<file path="src/rtl/amo_ctl_if.sv">
// rtl/amo_ctl_if.sv - fetch/decode/bus signal bundle for the atomic micro-op sequencer
interface amo_ctl_if #(parameter int XLEN = 64);
    logic [31:0]     ir;
    logic            ir_valid;
    logic            stall;
    logic            flush;
    logic            step_ack;
    logic            lock_gnt;
    logic [XLEN-1:0] rs1_val;
    logic [XLEN-1:0] lr_addr;
    logic            lr_ret;
    logic            snoop_we;
    logic [XLEN-1:0] snoop_addr;
    logic            clr_resv;
    logic [1:0]      step;
    logic            amo_act;
    logic            fetch_hold;
    logic            lock_req;
    logic            sc_fail;
    logic            resv_valid;
    logic            amo_done;

    modport master (
        output ir, ir_valid, stall, flush, step_ack, lock_gnt, rs1_val,
               lr_addr, lr_ret, snoop_we, snoop_addr, clr_resv,
        input  step, amo_act, fetch_hold, lock_req, sc_fail, resv_valid, amo_done
    );

    modport slave (
        input  ir, ir_valid, stall, flush, step_ack, lock_gnt, rs1_val,
               lr_addr, lr_ret, snoop_we, snoop_addr, clr_resv,
        output step, amo_act, fetch_hold, lock_req, sc_fail, resv_valid, amo_done
    );
endinterface

</file>
<file path="src/rtl/amo_ctl.sv">
// rtl/amo_ctl.sv - AMO/LR/SC micro-op sequencer with bus lock and LR/SC reservation
module amo_ctl #(
    parameter int XLEN      = 64,
    parameter int RESV_GRAN = 2
) (
    input  logic      clk,
    input  logic      rst_n,
    amo_ctl_if.slave  bus
);
    typedef enum logic [1:0] {IDLE, LOCK, SEQ} state_t;

    localparam logic [4:0] F5_LR = 5'b00010;
    localparam logic [4:0] F5_SC = 5'b00011;

    state_t     state, state_nx;
    logic [1:0] step, step_nx;
    logic [1:0] last_step;
    logic       op_lr, op_sc;
    logic       sc_fail_q, sc_fail_nx;
    logic       resv_valid_q;
    logic [XLEN-RESV_GRAN-1:0] resv_addr;

    logic [4:0] f5;
    logic       dec_hit;
    logic [1:0] dec_last;
    logic       detect;
    logic       last_acc;
    logic       snoop_hit;
    logic       resv_kill;
    logic       unused_bits;

    assign f5 = bus.ir[31:27];

    always_comb begin
        dec_hit  = 1'b0;
        dec_last = 2'd0;
        if (bus.ir[6:0] == 7'b0101111 && bus.ir[14:12] == 3'b010) begin
            case (f5)
                5'b00001: begin dec_hit = 1'b1; dec_last = 2'd1; end
                5'b00000, 5'b00100, 5'b01100, 5'b01000,
                5'b10000, 5'b10100, 5'b11000, 5'b11100:
                          begin dec_hit = 1'b1; dec_last = 2'd2; end
                F5_LR, F5_SC:
                          begin dec_hit = 1'b1; dec_last = 2'd0; end
                default: ;
            endcase
        end
    end

    assign detect   = rst_n && state == IDLE && bus.ir_valid && dec_hit && !bus.stall && !bus.flush;
    assign last_acc = state == SEQ && bus.step_ack && !bus.stall && !bus.flush && step == last_step;

    always_comb begin
        state_nx   = state;
        step_nx    = step;
        sc_fail_nx = sc_fail_q;
        if (bus.flush) begin
            state_nx   = IDLE;
            step_nx    = 2'd0;
            sc_fail_nx = 1'b0;
        end else if (!bus.stall) begin
            case (state)
                IDLE: if (detect) begin
                    state_nx = (f5 == F5_LR) ? SEQ : LOCK;
                    step_nx  = 2'd0;
                end
                LOCK: if (bus.lock_gnt) begin
                    state_nx = SEQ;
                    step_nx  = 2'd0;
                    if (op_sc)
                        sc_fail_nx = !(resv_valid_q &&
                                       bus.rs1_val[XLEN-1:RESV_GRAN] == resv_addr);
                end
                SEQ: if (bus.step_ack) begin
                    if (step == last_step) begin
                        state_nx   = IDLE;
                        step_nx    = 2'd0;
                        sc_fail_nx = 1'b0;
                    end else begin
                        step_nx = step + 2'd1;
                    end
                end
                default: state_nx = IDLE;
            endcase
        end
    end

    always_ff @(posedge clk) begin
        if (!rst_n) begin
            state     <= IDLE;
            step      <= 2'd0;
            sc_fail_q <= 1'b0;
            last_step <= 2'd0;
            op_lr     <= 1'b0;
            op_sc     <= 1'b0;
        end else begin
            state     <= state_nx;
            step      <= step_nx;
            sc_fail_q <= sc_fail_nx;
            if (detect) begin
                last_step <= dec_last;
                op_lr     <= (f5 == F5_LR);
                op_sc     <= (f5 == F5_SC);
            end
        end
    end

    // A snoop hitting the address being reserved this very cycle must also kill it.
    assign snoop_hit = bus.snoop_we &&
        ((resv_valid_q && bus.snoop_addr[XLEN-1:RESV_GRAN] == resv_addr) ||
         (bus.lr_ret && bus.snoop_addr[XLEN-1:RESV_GRAN] == bus.lr_addr[XLEN-1:RESV_GRAN]));
    assign resv_kill = bus.clr_resv || snoop_hit || (last_acc && op_sc);

    always_ff @(posedge clk) begin
        if (!rst_n) begin
            resv_valid_q <= 1'b0;
            resv_addr    <= '0;
        end else begin
            if (bus.lr_ret)
                resv_addr <= bus.lr_addr[XLEN-1:RESV_GRAN];
            if (resv_kill)
                resv_valid_q <= 1'b0;
            else if (bus.lr_ret)
                resv_valid_q <= 1'b1;
        end
    end

    assign bus.step       = step;
    assign bus.amo_act    = (state == SEQ);
    assign bus.fetch_hold = (state != IDLE) || detect;
    assign bus.lock_req   = (state == LOCK) || (state == SEQ && !op_lr) || detect;
    assign bus.sc_fail    = sc_fail_q;
    assign bus.resv_valid = resv_valid_q;
    assign bus.amo_done   = last_acc;

    assign unused_bits = ^{bus.ir[26:15], bus.ir[11:7], bus.rs1_val[RESV_GRAN-1:0],
                           bus.lr_addr[RESV_GRAN-1:0], bus.snoop_addr[RESV_GRAN-1:0]};
endmodule
</file>
<file path="src/flat_wrapper.sv">
// flat-port wrapper written by rule: the top's interface ports become plain ports
module amo_ctl_flat 
#(
    parameter int XLEN      = 64,
    parameter int RESV_GRAN = 2
)
  (clk, rst_n, bus_ir, bus_ir_valid, bus_stall, bus_flush, bus_step_ack, bus_lock_gnt, bus_rs1_val, bus_lr_addr, bus_lr_ret, bus_snoop_we, bus_snoop_addr, bus_clr_resv, bus_step, bus_amo_act, bus_fetch_hold, bus_lock_req, bus_sc_fail, bus_resv_valid, bus_amo_done);
  amo_ctl_if #(.XLEN(XLEN)) bus_i ();
  input  logic clk;
  input  logic rst_n;
  input wire logic [$bits(bus_i.ir)-1:0] bus_ir;
  input wire logic [$bits(bus_i.ir_valid)-1:0] bus_ir_valid;
  input wire logic [$bits(bus_i.stall)-1:0] bus_stall;
  input wire logic [$bits(bus_i.flush)-1:0] bus_flush;
  input wire logic [$bits(bus_i.step_ack)-1:0] bus_step_ack;
  input wire logic [$bits(bus_i.lock_gnt)-1:0] bus_lock_gnt;
  input wire logic [$bits(bus_i.rs1_val)-1:0] bus_rs1_val;
  input wire logic [$bits(bus_i.lr_addr)-1:0] bus_lr_addr;
  input wire logic [$bits(bus_i.lr_ret)-1:0] bus_lr_ret;
  input wire logic [$bits(bus_i.snoop_we)-1:0] bus_snoop_we;
  input wire logic [$bits(bus_i.snoop_addr)-1:0] bus_snoop_addr;
  input wire logic [$bits(bus_i.clr_resv)-1:0] bus_clr_resv;
  output wire logic [$bits(bus_i.step)-1:0] bus_step;
  output wire logic [$bits(bus_i.amo_act)-1:0] bus_amo_act;
  output wire logic [$bits(bus_i.fetch_hold)-1:0] bus_fetch_hold;
  output wire logic [$bits(bus_i.lock_req)-1:0] bus_lock_req;
  output wire logic [$bits(bus_i.sc_fail)-1:0] bus_sc_fail;
  output wire logic [$bits(bus_i.resv_valid)-1:0] bus_resv_valid;
  output wire logic [$bits(bus_i.amo_done)-1:0] bus_amo_done;
  assign bus_i.ir = bus_ir;
  assign bus_i.ir_valid = bus_ir_valid;
  assign bus_i.stall = bus_stall;
  assign bus_i.flush = bus_flush;
  assign bus_i.step_ack = bus_step_ack;
  assign bus_i.lock_gnt = bus_lock_gnt;
  assign bus_i.rs1_val = bus_rs1_val;
  assign bus_i.lr_addr = bus_lr_addr;
  assign bus_i.lr_ret = bus_lr_ret;
  assign bus_i.snoop_we = bus_snoop_we;
  assign bus_i.snoop_addr = bus_snoop_addr;
  assign bus_i.clr_resv = bus_clr_resv;
  assign bus_step = bus_i.step;
  assign bus_amo_act = bus_i.amo_act;
  assign bus_fetch_hold = bus_i.fetch_hold;
  assign bus_lock_req = bus_i.lock_req;
  assign bus_sc_fail = bus_i.sc_fail;
  assign bus_resv_valid = bus_i.resv_valid;
  assign bus_amo_done = bus_i.amo_done;
  amo_ctl #(.XLEN(XLEN), .RESV_GRAN(RESV_GRAN)) u_core (.clk(clk), .rst_n(rst_n), .bus(bus_i));
endmodule
</file>
<file path="config.mk">
export PLATFORM = ihp-sg13g2
export DESIGN_NAME = amo_ctl_flat
export DESIGN_NICKNAME = d
export VERILOG_FILES = /design/src/rtl/amo_ctl_if.sv /design/src/rtl/amo_ctl.sv /design/src/flat_wrapper.sv
export SDC_FILE = /design/constraint.sdc
export NUM_CORES = 1
export LEC_CHECK = 0
export ABC_AREA = 1
export BUFFER_PORTS_ARGS = -buffer_cell sg13g2_buf_2
export CAP_MARGIN = 20
export CORE_AREA = 20 20 165 168
export DETAILED_ROUTE_END_ITERATION = 7
export DIE_AREA = 0 0 185 188
export HOLD_SLACK_MARGIN = 0.06
export PLACE_DENSITY = 0.89
export SKIP_LAST_GASP = 1
export SYNTH_ARGS = -nofsm -noshare
export SYNTH_HDL_FRONTEND = slang
export SYNTH_SLANG_ARGS = --single-unit
</file>
<file path="constraint.sdc">
create_clock -name clk -period 2.15 [get_ports clk]
set_clock_uncertainty 0.2 [all_clocks]
set_input_delay 0.1075 -clock clk [delete_from_list [all_inputs] [get_ports clk]]
set_output_delay 0.1075 -clock clk [all_outputs]
set_load 0.05 [all_outputs]
</file>
Yosys cells after proc, flatten, opt, wreduce, memory -nomap -nowiden
Index checks and enable logic that the tools add are counted.
{"block": "totals", "reg_bits": 72, "in_bits": 234, "output_inout_bits": 8}
{"block": "op_classes", "add_sub_neg": 1, "n_eq_ne": 23, "mux": 20, "bitwise": 2, "n_reduce_logical": 38}
{"op": "equality test 62 bit", "count": 3}
{"op": "equality test 5 bit (second input constant)", "count": 4}
{"op": "2-to-1 mux 2 bit", "count": 10}
{"op": "logical AND 1 bit", "count": 16}
{"op": "one-hot mux 2 bit (3 select lines)", "count": 2}
{"op": "OR reduction 11 bit", "count": 1}
{"op": "equality test 5 x 2 -> 1 bit (second input constant)", "count": 2}
{"op": "equality test 5 x 4 -> 1 bit (second input constant)", "count": 2}
{"op": "AND reduction 5 bit", "count": 2}
{"op": "OR reduction 8 bit", "count": 1}
{"op": "equality test 7 x 6 -> 1 bit (second input constant)", "count": 1}
{"op": "logical OR 1 bit", "count": 6}
{"op": "2-to-1 mux 1 bit", "count": 6}
{"op": "inequality test 2 x 1 -> 1 bit (second input constant)", "count": 3}
{"op": "AND reduction 6 bit", "count": 1}
{"op": "equality test 5 x 1 -> 1 bit (second input constant)", "count": 1}
{"op": "equality test 5 x 3 -> 1 bit (second input constant)", "count": 1}
{"op": "logical NOT 5 bit", "count": 1}
{"op": "logical NOT 1 bit", "count": 4}
{"op": "inequality test 2 bit (second input constant)", "count": 2}
{"op": "one-hot mux 2 bit (2 select lines)", "count": 1}
{"op": "nonzero test 2 bit", "count": 2}
{"op": "OR reduction 2 bit", "count": 2}
{"op": "equality test 3 x 2 -> 1 bit (second input constant)", "count": 1}
{"op": "other kinds (8)", "count": 9}

Longest topological paths before layout
Gate-level depths: netlist (run 1).
{"block": "logic_depth", "word_depth": 9, "depth_mapped": 11, "ltp_nobuf": 11}

Least setup slack after synthesis (run 1)
No wires, ideal clock.
{"block": "synth_timing", "path_kind": "register -> register", "startpoint": "register u_core.state[1]", "endpoint": "register u_core.resv_valid_q, in the netlist u_core.bus.resv_valid", "arrival_time_ps": 1755, "path_slack_ps": 73, "stages_incl_launch_ff": 8, "cell_sequence": "dfrbpq_1 > inv_1 > nor2_1 > nand3_1 > nor4_1 > nand2_1 > nand2_1 > a21oi_1"}
{"block": "synth_via", "elab_chain_len": 8}
{"element": "from (decl)", "line": "amo_ctl.sv:15", "source": "state_t state, state_nx;"}
{"element": "from (signal assigned)", "line": "amo_ctl.sv:97", "source": "state <= state_nx;"}
{"element": "equality test 2 bit"}
{"element": "named net bus_amo_act", "line": "flat_wrapper.sv:24", "source": "output wire logic [$bits(bus_i.amo_act)-1:0] bus_amo_act;"}
{"element": "logical AND 1 bit (4 in series)", "line": "amo_ctl.sv:51", "source": "assign last_acc = state == SEQ && bus.step_ack && !bus.stall && !bus.flush && step == last_step;"}
{"element": "named net bus_amo_done", "line": "flat_wrapper.sv:29", "source": "output wire logic [$bits(bus_i.amo_done)-1:0] bus_amo_done;"}
{"element": "logical AND 1 bit", "line": "amo_ctl.sv:112", "source": "assign resv_kill = bus.clr_resv || snoop_hit || (last_acc && op_sc);"}
{"element": "logical OR 1 bit", "line": "amo_ctl.sv:112"}
{"element": "OR reduction 2 bit (no source line)"}
{"element": "to (signal assigned)", "line": "amo_ctl.sv:116", "source": "resv_valid_q <= 1'b0;"}
{"element": "to (signal assigned)", "line": "amo_ctl.sv:122", "source": "resv_valid_q <= 1'b0;"}
{"element": "to (signal assigned)", "line": "amo_ctl.sv:124", "source": "resv_valid_q <= 1'b1;"}
{"element": "to (decl)", "line": "amo_ctl.sv:20", "source": "logic resv_valid_q;"}
The timed path passes the listed nets, and every way through them passes these cells.
A chain may end at the register's enable or synchronous reset.

Final worst setup path (run 1)
{"block": "layout_timing", "startpoint": "register u_core.state[0]", "endpoint": "register u_core.step[1], in the netlist u_core.bus.step[1]"}
{"block": "layout_via", "elab_chain_len": 8, "elab_cells_between_ends": 14, "cone_classes": "eq/ne: 5; mux: 1; reduce/logical: 8"}
{"element": "logical NOT 2 bit", "line": "amo_ctl.sv:50, amo_ctl.sv:62"}
{"element": "logical AND 1 bit (5 in series)", "line": "amo_ctl.sv:50", "source": "assign detect = rst_n && state == IDLE && bus.ir_valid && dec_hit && !bus.stall && !bus.flush;"}
{"element": "inequality test 2 x 1 -> 1 bit (no source line)"}
{"element": "AND reduction 5 bit (no source line)"}
{"element": "to (signal assigned)", "line": "amo_ctl.sv:98", "source": "step <= step_nx;"}
{"element": "to (decl)", "line": "amo_ctl.sv:16", "source": "logic [1:0] step, step_nx;"}
Several ways; a longest one is shown, not always the timed one.

==> results of run 1 <==
## cell usage after synthesis (all sizes together)
master	instances	area [um2]
nand4	3	32.7
a21o	1	12.7
nor2b	8	76.2
tiehi	1	7.26
and2	2	18.1
xor2	39	566
nor2	138	1010
nor3	6	54.4
xnor2	12	174
nand3	9	81.6
a21oi	70	635
nor4	3	32.7
o21ai	114	1030
nand2	359	2620
inv	168	927
buf	21	191
nand2b	29	263
dfrbpq	72	3530
a22oi	2	21.7
## state kept, by name, summed over array words and instances, names as in the netlist
| register | cells |
|---|---|
| u_core.resv_addr | 62 |
| u_core.bus.step | 2 |
| u_core.last_step | 2 |
| u_core.state | 2 |
| u_core.bus.resv_valid | 1 |
| u_core.bus.sc_fail | 1 |
| u_core.op_lr | 1 |
| u_core.op_sc | 1 |
## kinds of logic (layout without fill, tap and decap cells)
family | after synthesis | in the layout | synth area share [%]
compound gates | 187 | 187 | 15.1
xor+xnor | 51 | 51 | 6.56
buf+inv | 189 | 535 | 9.91
flops | 72 | 72 | 31.3
other cells | 1 | 72 | 0.0643
simple gates | 557 | 557 | 37.1
## final cells by class
| class | count | area [um2] | share of cell area, % |
|---|---|---|---|
| Sequential cell | 72 | 3530 | 21.9 |
| Timing Repair Buffer | 342 | 3730 | 23.1 |
| Multi-Input combinational cell | 795 | 6630 | 41.1 |
| Tie cell | 72 | 523 | 3.24 |
| Clock buffer | 17 | 749 | 4.65 |
| Clock inverter | 8 | 43.5 | 0.270 |
| Inverter | 168 | 927 | 5.75 |
## per-layer routing
metal   global-route usage [%]  part of all wire (%)
Metal4                    3.24                    13
Metal3                    22.3                    41
Metal2                    37.3                    46
Metal5                       0                  0.57
## worst max-delay path: cells and delay by family, from the launching register on
kind,cells,cell delay [ns]
flip-flops,1,0.21
AND/OR/NAND/NOR,2,0.22
AO/OA/AOI/OAI,3,0.34
buffers and inverters,3,0.91
## timing repair
action	in CTS	in global routing
setup buffers	0	4
hold buffers	94	0
endpoints found under the setup margin	0	1
hold endpoints to repair	72	0
gates resized for setup	0	2
## through the flow
stage / total power [mW] / hold WS (ns) / setup WS, ns / cell area (um2) / utilization (%)
after detailed placement: 2.59 / 0.0460 / 0.649 / 13800 / 66.4
after global routing: 4.49 / 0.123 / 0.0385 / 16100 / 77.7
after CTS: 4.33 / 0.0751 / 0.0367 / 16100 / 77.6
after floorplan: 2.29 / -0.0172 / 0.0730 / 11800 / -
final: 4.37 / 0.113 / 0.130 / 16100 / 77.7
after global placement: 2.57 / 0.0450 / 0.741 / 13800 / 66.4
## report_power, final
part	internal, mW	switching, mW
logic	0.357	0.426
registers	1.90	0.0518
clock network	1.12	0.515
total	3.38	0.992
## path summary, 6_finish.rpt
kind	from	to	slack, ns	depth (start not counted)
setup / recovery	u_core.state[0]	u_core.bus.step[1]	0.13	8
hold / removal	bus_lr_ret	u_core.resv_addr[4]	0.11	4
setup reg to reg	u_core.state[0]	u_core.bus.step[1]	0.13	8
hold reg to reg	u_core.op_lr	u_core.op_lr	0.14	2
==> flow_summary.yaml, run 1 <==
power:
  ir_drop_mv: 8.58
  pwr_density_cell_nw_per_um2: 271
  cellLeakagePower_nw: 416
detailed_routing:
  routedWlPerCell_um: 27.3
  wl_metal3_mm: 16.5
  wirelength_metal2_mm: 18.4
  num_vias: 8568
  routed_wl_mm: 40.3
  first_pass_iters: 5
  post_drt_via_cell_ratio: 5.81
  drc: 0
  dr_wl_metal4_mm: 5.16
  ant_nets: 0
  drtIter0Drc: 762
yosys:
  post_synth.cell_area_avg_um2: 10.7
  synth_cells: 1057
  yosysWarnings: 1
  seq_area_frac_synth_pct: 31.3
  synth_cell_types: 24
  synth_area_um2: 11300
  synth.ff_latch_count: 72
timing:
  finalHoldViolCount: 0
  timing.fmax_mhz: 495
  finalSetupViolCount: 0
  max_slew_margin_pct: 89.1
  slew_viol_final: 0
  fin_setup_tns_ns: 0
  grt_setup_unrepaired: "false"
  worstMarginPinSlew_ns: 0.272
  fanout_violations: 1
  period_share_pct: 93.9
  period_needed_ns: 2.02
clock_network:
  root_buffer: "buf_8"
  tritoncts: "built"
  clock-sinks: 72
  worstSkewPairLatency_ns: 0.29
  cts_buffer_depth: 2
  numCtsBuffers: 17
  cts.reportedPaths.clkPinSlew_ns: 0.03
  htree_levels: 4
worst_setup_path:
  crit_arrival_ns: 1.99
  required_ns: 2.12
  crit_fanout: 5
  crit_path_top_delay_cell: "dlygate4sd3_1"
  path_cells: "nor2b_1, inv_1, o21ai_1, dlygate4sd3_1, a21oi_1, dlygate4sd3_1, nand4_1, a21oi_1"
  critPathKind: "flop to flop"
  cp-start-kind: "flop"
  cp-end-kind: "flop"
  critPathMaxStageDelay_ns: 0.45
global_route:
  grt_pass1_wl_mm: 58.3
  grt-ovfl-total: 0
  grt_pass1_vias: 8048
  grt_use_total_pct: 15.3
  antenna_found_initial: 0
  grt_max_degree: 17
placed_design:
  place_congestion: 0.575
  dpl.cell_count: 1352
  io_buffers: 218
  dp_hpwl_mm: 31.2
floorplan:
  core_area_um2: 20800
  placementRows: 38
  start_util_pct: 54.4
  io_pins: 242
  n_tap_cell: 0
  fp.dieH_um: 188
  fp.dieW_um: 185
  dieArea_um2: 34800
worst_hold_path:
  hold_path_class: "primary input to flop"
layout:
  nets: 1702
  final_layout_size_suffix_gt1_share_pct: 16.5
  final_common_cell: "nand2_1"
  most-common-layout-cells: "nand2_1, buf_2, inv_1, nor2_1, o21ai_1"
  fillers: 904
  stdcell_count: 1474
  num_antenna_cells: 0
  syn2layout_area_growth_pct: 43.0
flow_run:
  drv_cap: 0
run_status:
  status: "finished, violations left"
  violations: "fanout limit"
No activity file was read; power rests on OpenSTA's default activity.
==> inputs of run 2 (changes only) <==
--- a/config.mk
+++ b/config.mk
@@ -9,10 +9,12 @@
 export BUFFER_PORTS_ARGS = -buffer_cell sg13g2_buf_2
 export CAP_MARGIN = 20
 export CORE_AREA = 20 20 165 168
+export CTS_BUF_LIST = sg13g2_buf_4
 export DETAILED_ROUTE_END_ITERATION = 7
 export DIE_AREA = 0 0 185 188
 export HOLD_SLACK_MARGIN = 0.06
 export PLACE_DENSITY = 0.89
+export RECOVER_POWER = 100
 export SKIP_LAST_GASP = 1
 export SYNTH_ARGS = -nofsm -noshare
 export SYNTH_HDL_FRONTEND = slang
==> run 2 against run 1 <==
  * Worst hold slack worse by 0.0028 ns
  * Largest cell class unchanged
  * The run still ends with fanout limit unresolved
  * Combinational power down 2%
  * Maximum frequency down 0.88%
==> flow_summary.yaml, run 2 (same netlist as run 1, synthesis figures left out) <==
worst_setup_path:
  r2r_start: "u_core.state[1]"
  required_ns: 2.13
  r2r_cells: 8
  cp-end-kind: "flop"
  path_cells: "nor2_2, nand4_1, nor2_2, nand2_1, a22oi_1, dlygate4sd3_1, nor2_1, dlygate4sd3_1"
  crit_path_top_delay_cell: "dlygate4sd3_1"
  crit_family: "buffers and inverters"
  critPathMaxStageDelay_ns: 0.40
  crit_fanout: 7
  cp-start-kind: "flop"
  reg2reg_slack_ns: 0.11
  crit_arrival_ns: 2.01
  critPathKind: "flop to flop"
  cp_num_buf_inv: 2
  reg2reg_to: "u_core.op_sc"
layout:
  largest-register: "u_core.resv_addr"
  final_layout_size_suffix_gt1_share_pct: 15.7
  largest_reg_flops: 62
  final_common_cell: "nand2_1"
  nets: 1699
  num_antenna_cells: 0
  most-common-layout-cells: "nand2_1, buf_2, inv_1, nor2_1, o21ai_1"
  syn2layout_area_growth_pct: 38.2
floorplan:
  io_pins: 242
  fp.dieH_um: 188
  start_util_pct: 54.4
  fp.dieW_um: 185
  core_area_um2: 20800
  n_tap_cell: 0
  dieArea_um2: 34800
  placementRows: 38
clock_network:
  cts_buffer_depth: 2
  tritoncts: "built"
  cts.reportedPaths.clkPinSlew_ns: 0.05
  numCtsBuffers: 17
  htree_levels: 4
  clock-sinks: 72
  worstSkewPairLatency_ns: 0.29
  root_buffer: "buf_4"
run_status:
  status: "finished, violations left"
  violations: "fanout limit"
timing:
  worstMarginPinSlew_ns: 0.267
  holdWs_ns: 0.110
  max_slew_margin_pct: 89.3
  timing.fmax_mhz: 491
  fanout_violations: 1
  grt_setup_unrepaired: "false"
  fin_setup_tns_ns: 0
  finalSetupViolCount: 0
  period_needed_ns: 2.04
  slew_viol_final: 0
  worst_slack_ns: 0.113
  period_share_pct: 94.8
  finalHoldViolCount: 0
worst_hold_path:
  hold_path_class: "primary input to flop"
  whs_path_depth: 8
  hold_end: "u_core.state[1]"
  hp-start: "bus_ir[29]"
global_route:
  grt_pass1_wl_mm: 56.4
  grt_pass1_vias: 7929
  grt_max_degree: 17
  grt-ovfl-total: 0
  antenna_found_initial: 0
  grt_use_total_pct: 14.8
detailed_routing:
  post_drt_via_cell_ratio: 5.71
  routedWlPerCell_um: 26.5
  first_pass_iters: 5
  drtIter0Drc: 692
  ant_nets: 0
  routed_wl_mm: 39.0
  drc: 0
  num_vias: 8393
power:
  ir_drop_mv: 4.95
  pwr_density_cell_nw_per_um2: 217
  power.total_mw: 3.38
  cellLeakagePower_nw: 426
placed_design:
  place_congestion: 0.575
  pre_cts_slack_ns: 0.649
  io_buffers: 218
  dp_hpwl_mm: 31.2
flow_run:
  drv_cap: 0
run 2: changes by cell type in the layout (fill, tap and decap cells not counted):
| cell | previous run | this run |
|---|---|---|
| nor2b_1 | 7 | 8 |
| buf_1 | 31 | 37 |
| nor2b_2 | 1 | 0 |
| buf_4 | 1 | 17 |
| buf_2 | 217 | 208 |
| dlygate4sd3_1 | 93 | 94 |
| nand2_2 | 3 | 1 |
| nor4_2 | 0 | 1 |
| buf_8 | 1 | 0 |
| nor4_1 | 3 | 2 |
| nand2_1 | 356 | 358 |
| buf_16 | 16 | 0 |
run 2: metal layers:
metal	routed length, um	GRT usage, %	up-vias	share of wire (%)
Metal1	-	-	4038	-
Metal5	175	0	-	0.45
Metal3	16400	22.3	614	42
Metal4	4500	1.89	17	12
Metal2	17900	36.7	3724	46
run 2: repair_timing:
item / 4_1_cts / 5_1_grt
setup endpoints to repair: 0 / 1
hold endpoints to repair: 72 / 0
resized for setup: 0 / 2
hold buffers: 94 / 0
setup buffers: 0 / 0
run 2: stage by stage:
step                instance area, um2  utilization, %  std cells
global placement                 13800            66.4       1352
global route                     15600            75.1       1471
CTS                              15600            75.2       1471
floorplan                        11800               -       1128
detailed placement               13800            66.4       1352
finish                           15600            75.1       1471
run 2: where the power goes:
part | internal (mW) | switching [mW] | total [mW]
logic | 0.356 | 0.415 | 0.770
registers | 1.89 | 0.0513 | 1.94
clock network | 0.300 | 0.364 | 0.664
total | 2.54 | 0.830 | 3.38
run 2: cell type report:
| cell class | instances | area (um2) |
|---|---|---|
| timing repair buffer | 339 | 3690 |
| sequential | 72 | 3530 |
| fill | 980 | 5160 |
| clock inverter | 8 | 43.5 |
| tie | 72 | 523 |
| inverter | 168 | 927 |
| clock buffer | 17 | 247 |
| multi-input combinational | 795 | 6630 |
run 2: worst reg2reg max path, stage by stage, from the launching register on:
cell and delay (ns):
dfrbpq_1 0.23, nor2_2 0.13, nand4_1 0.15, nor2_2 0.07
nand2_1 0.21, a22oi_1 0.13, dlygate4sd3_1 0.40, nor2_1 0.04
dlygate4sd3_1 0.37
run 2: how the worst max path moves through the flow:
| stage | start | end | slack [ns] | cells after the start |
|---|---|---|---|---|
| floorplan | u_core.state[1] | u_core.bus.resv_valid | 0.07 | 7 |
| global placement | rst_n | u_core.bus.step[0] | 0.74 | 10 |
| detailed placement | rst_n | u_core.bus.step[0] | 0.65 | 10 |
| CTS | u_core.state[0] | u_core.op_sc | 0.06 | 8 |
| global route | u_core.state[0] | u_core.op_sc | 0.03 | 8 |
| finish | u_core.state[1] | u_core.op_sc | 0.11 | 8 |
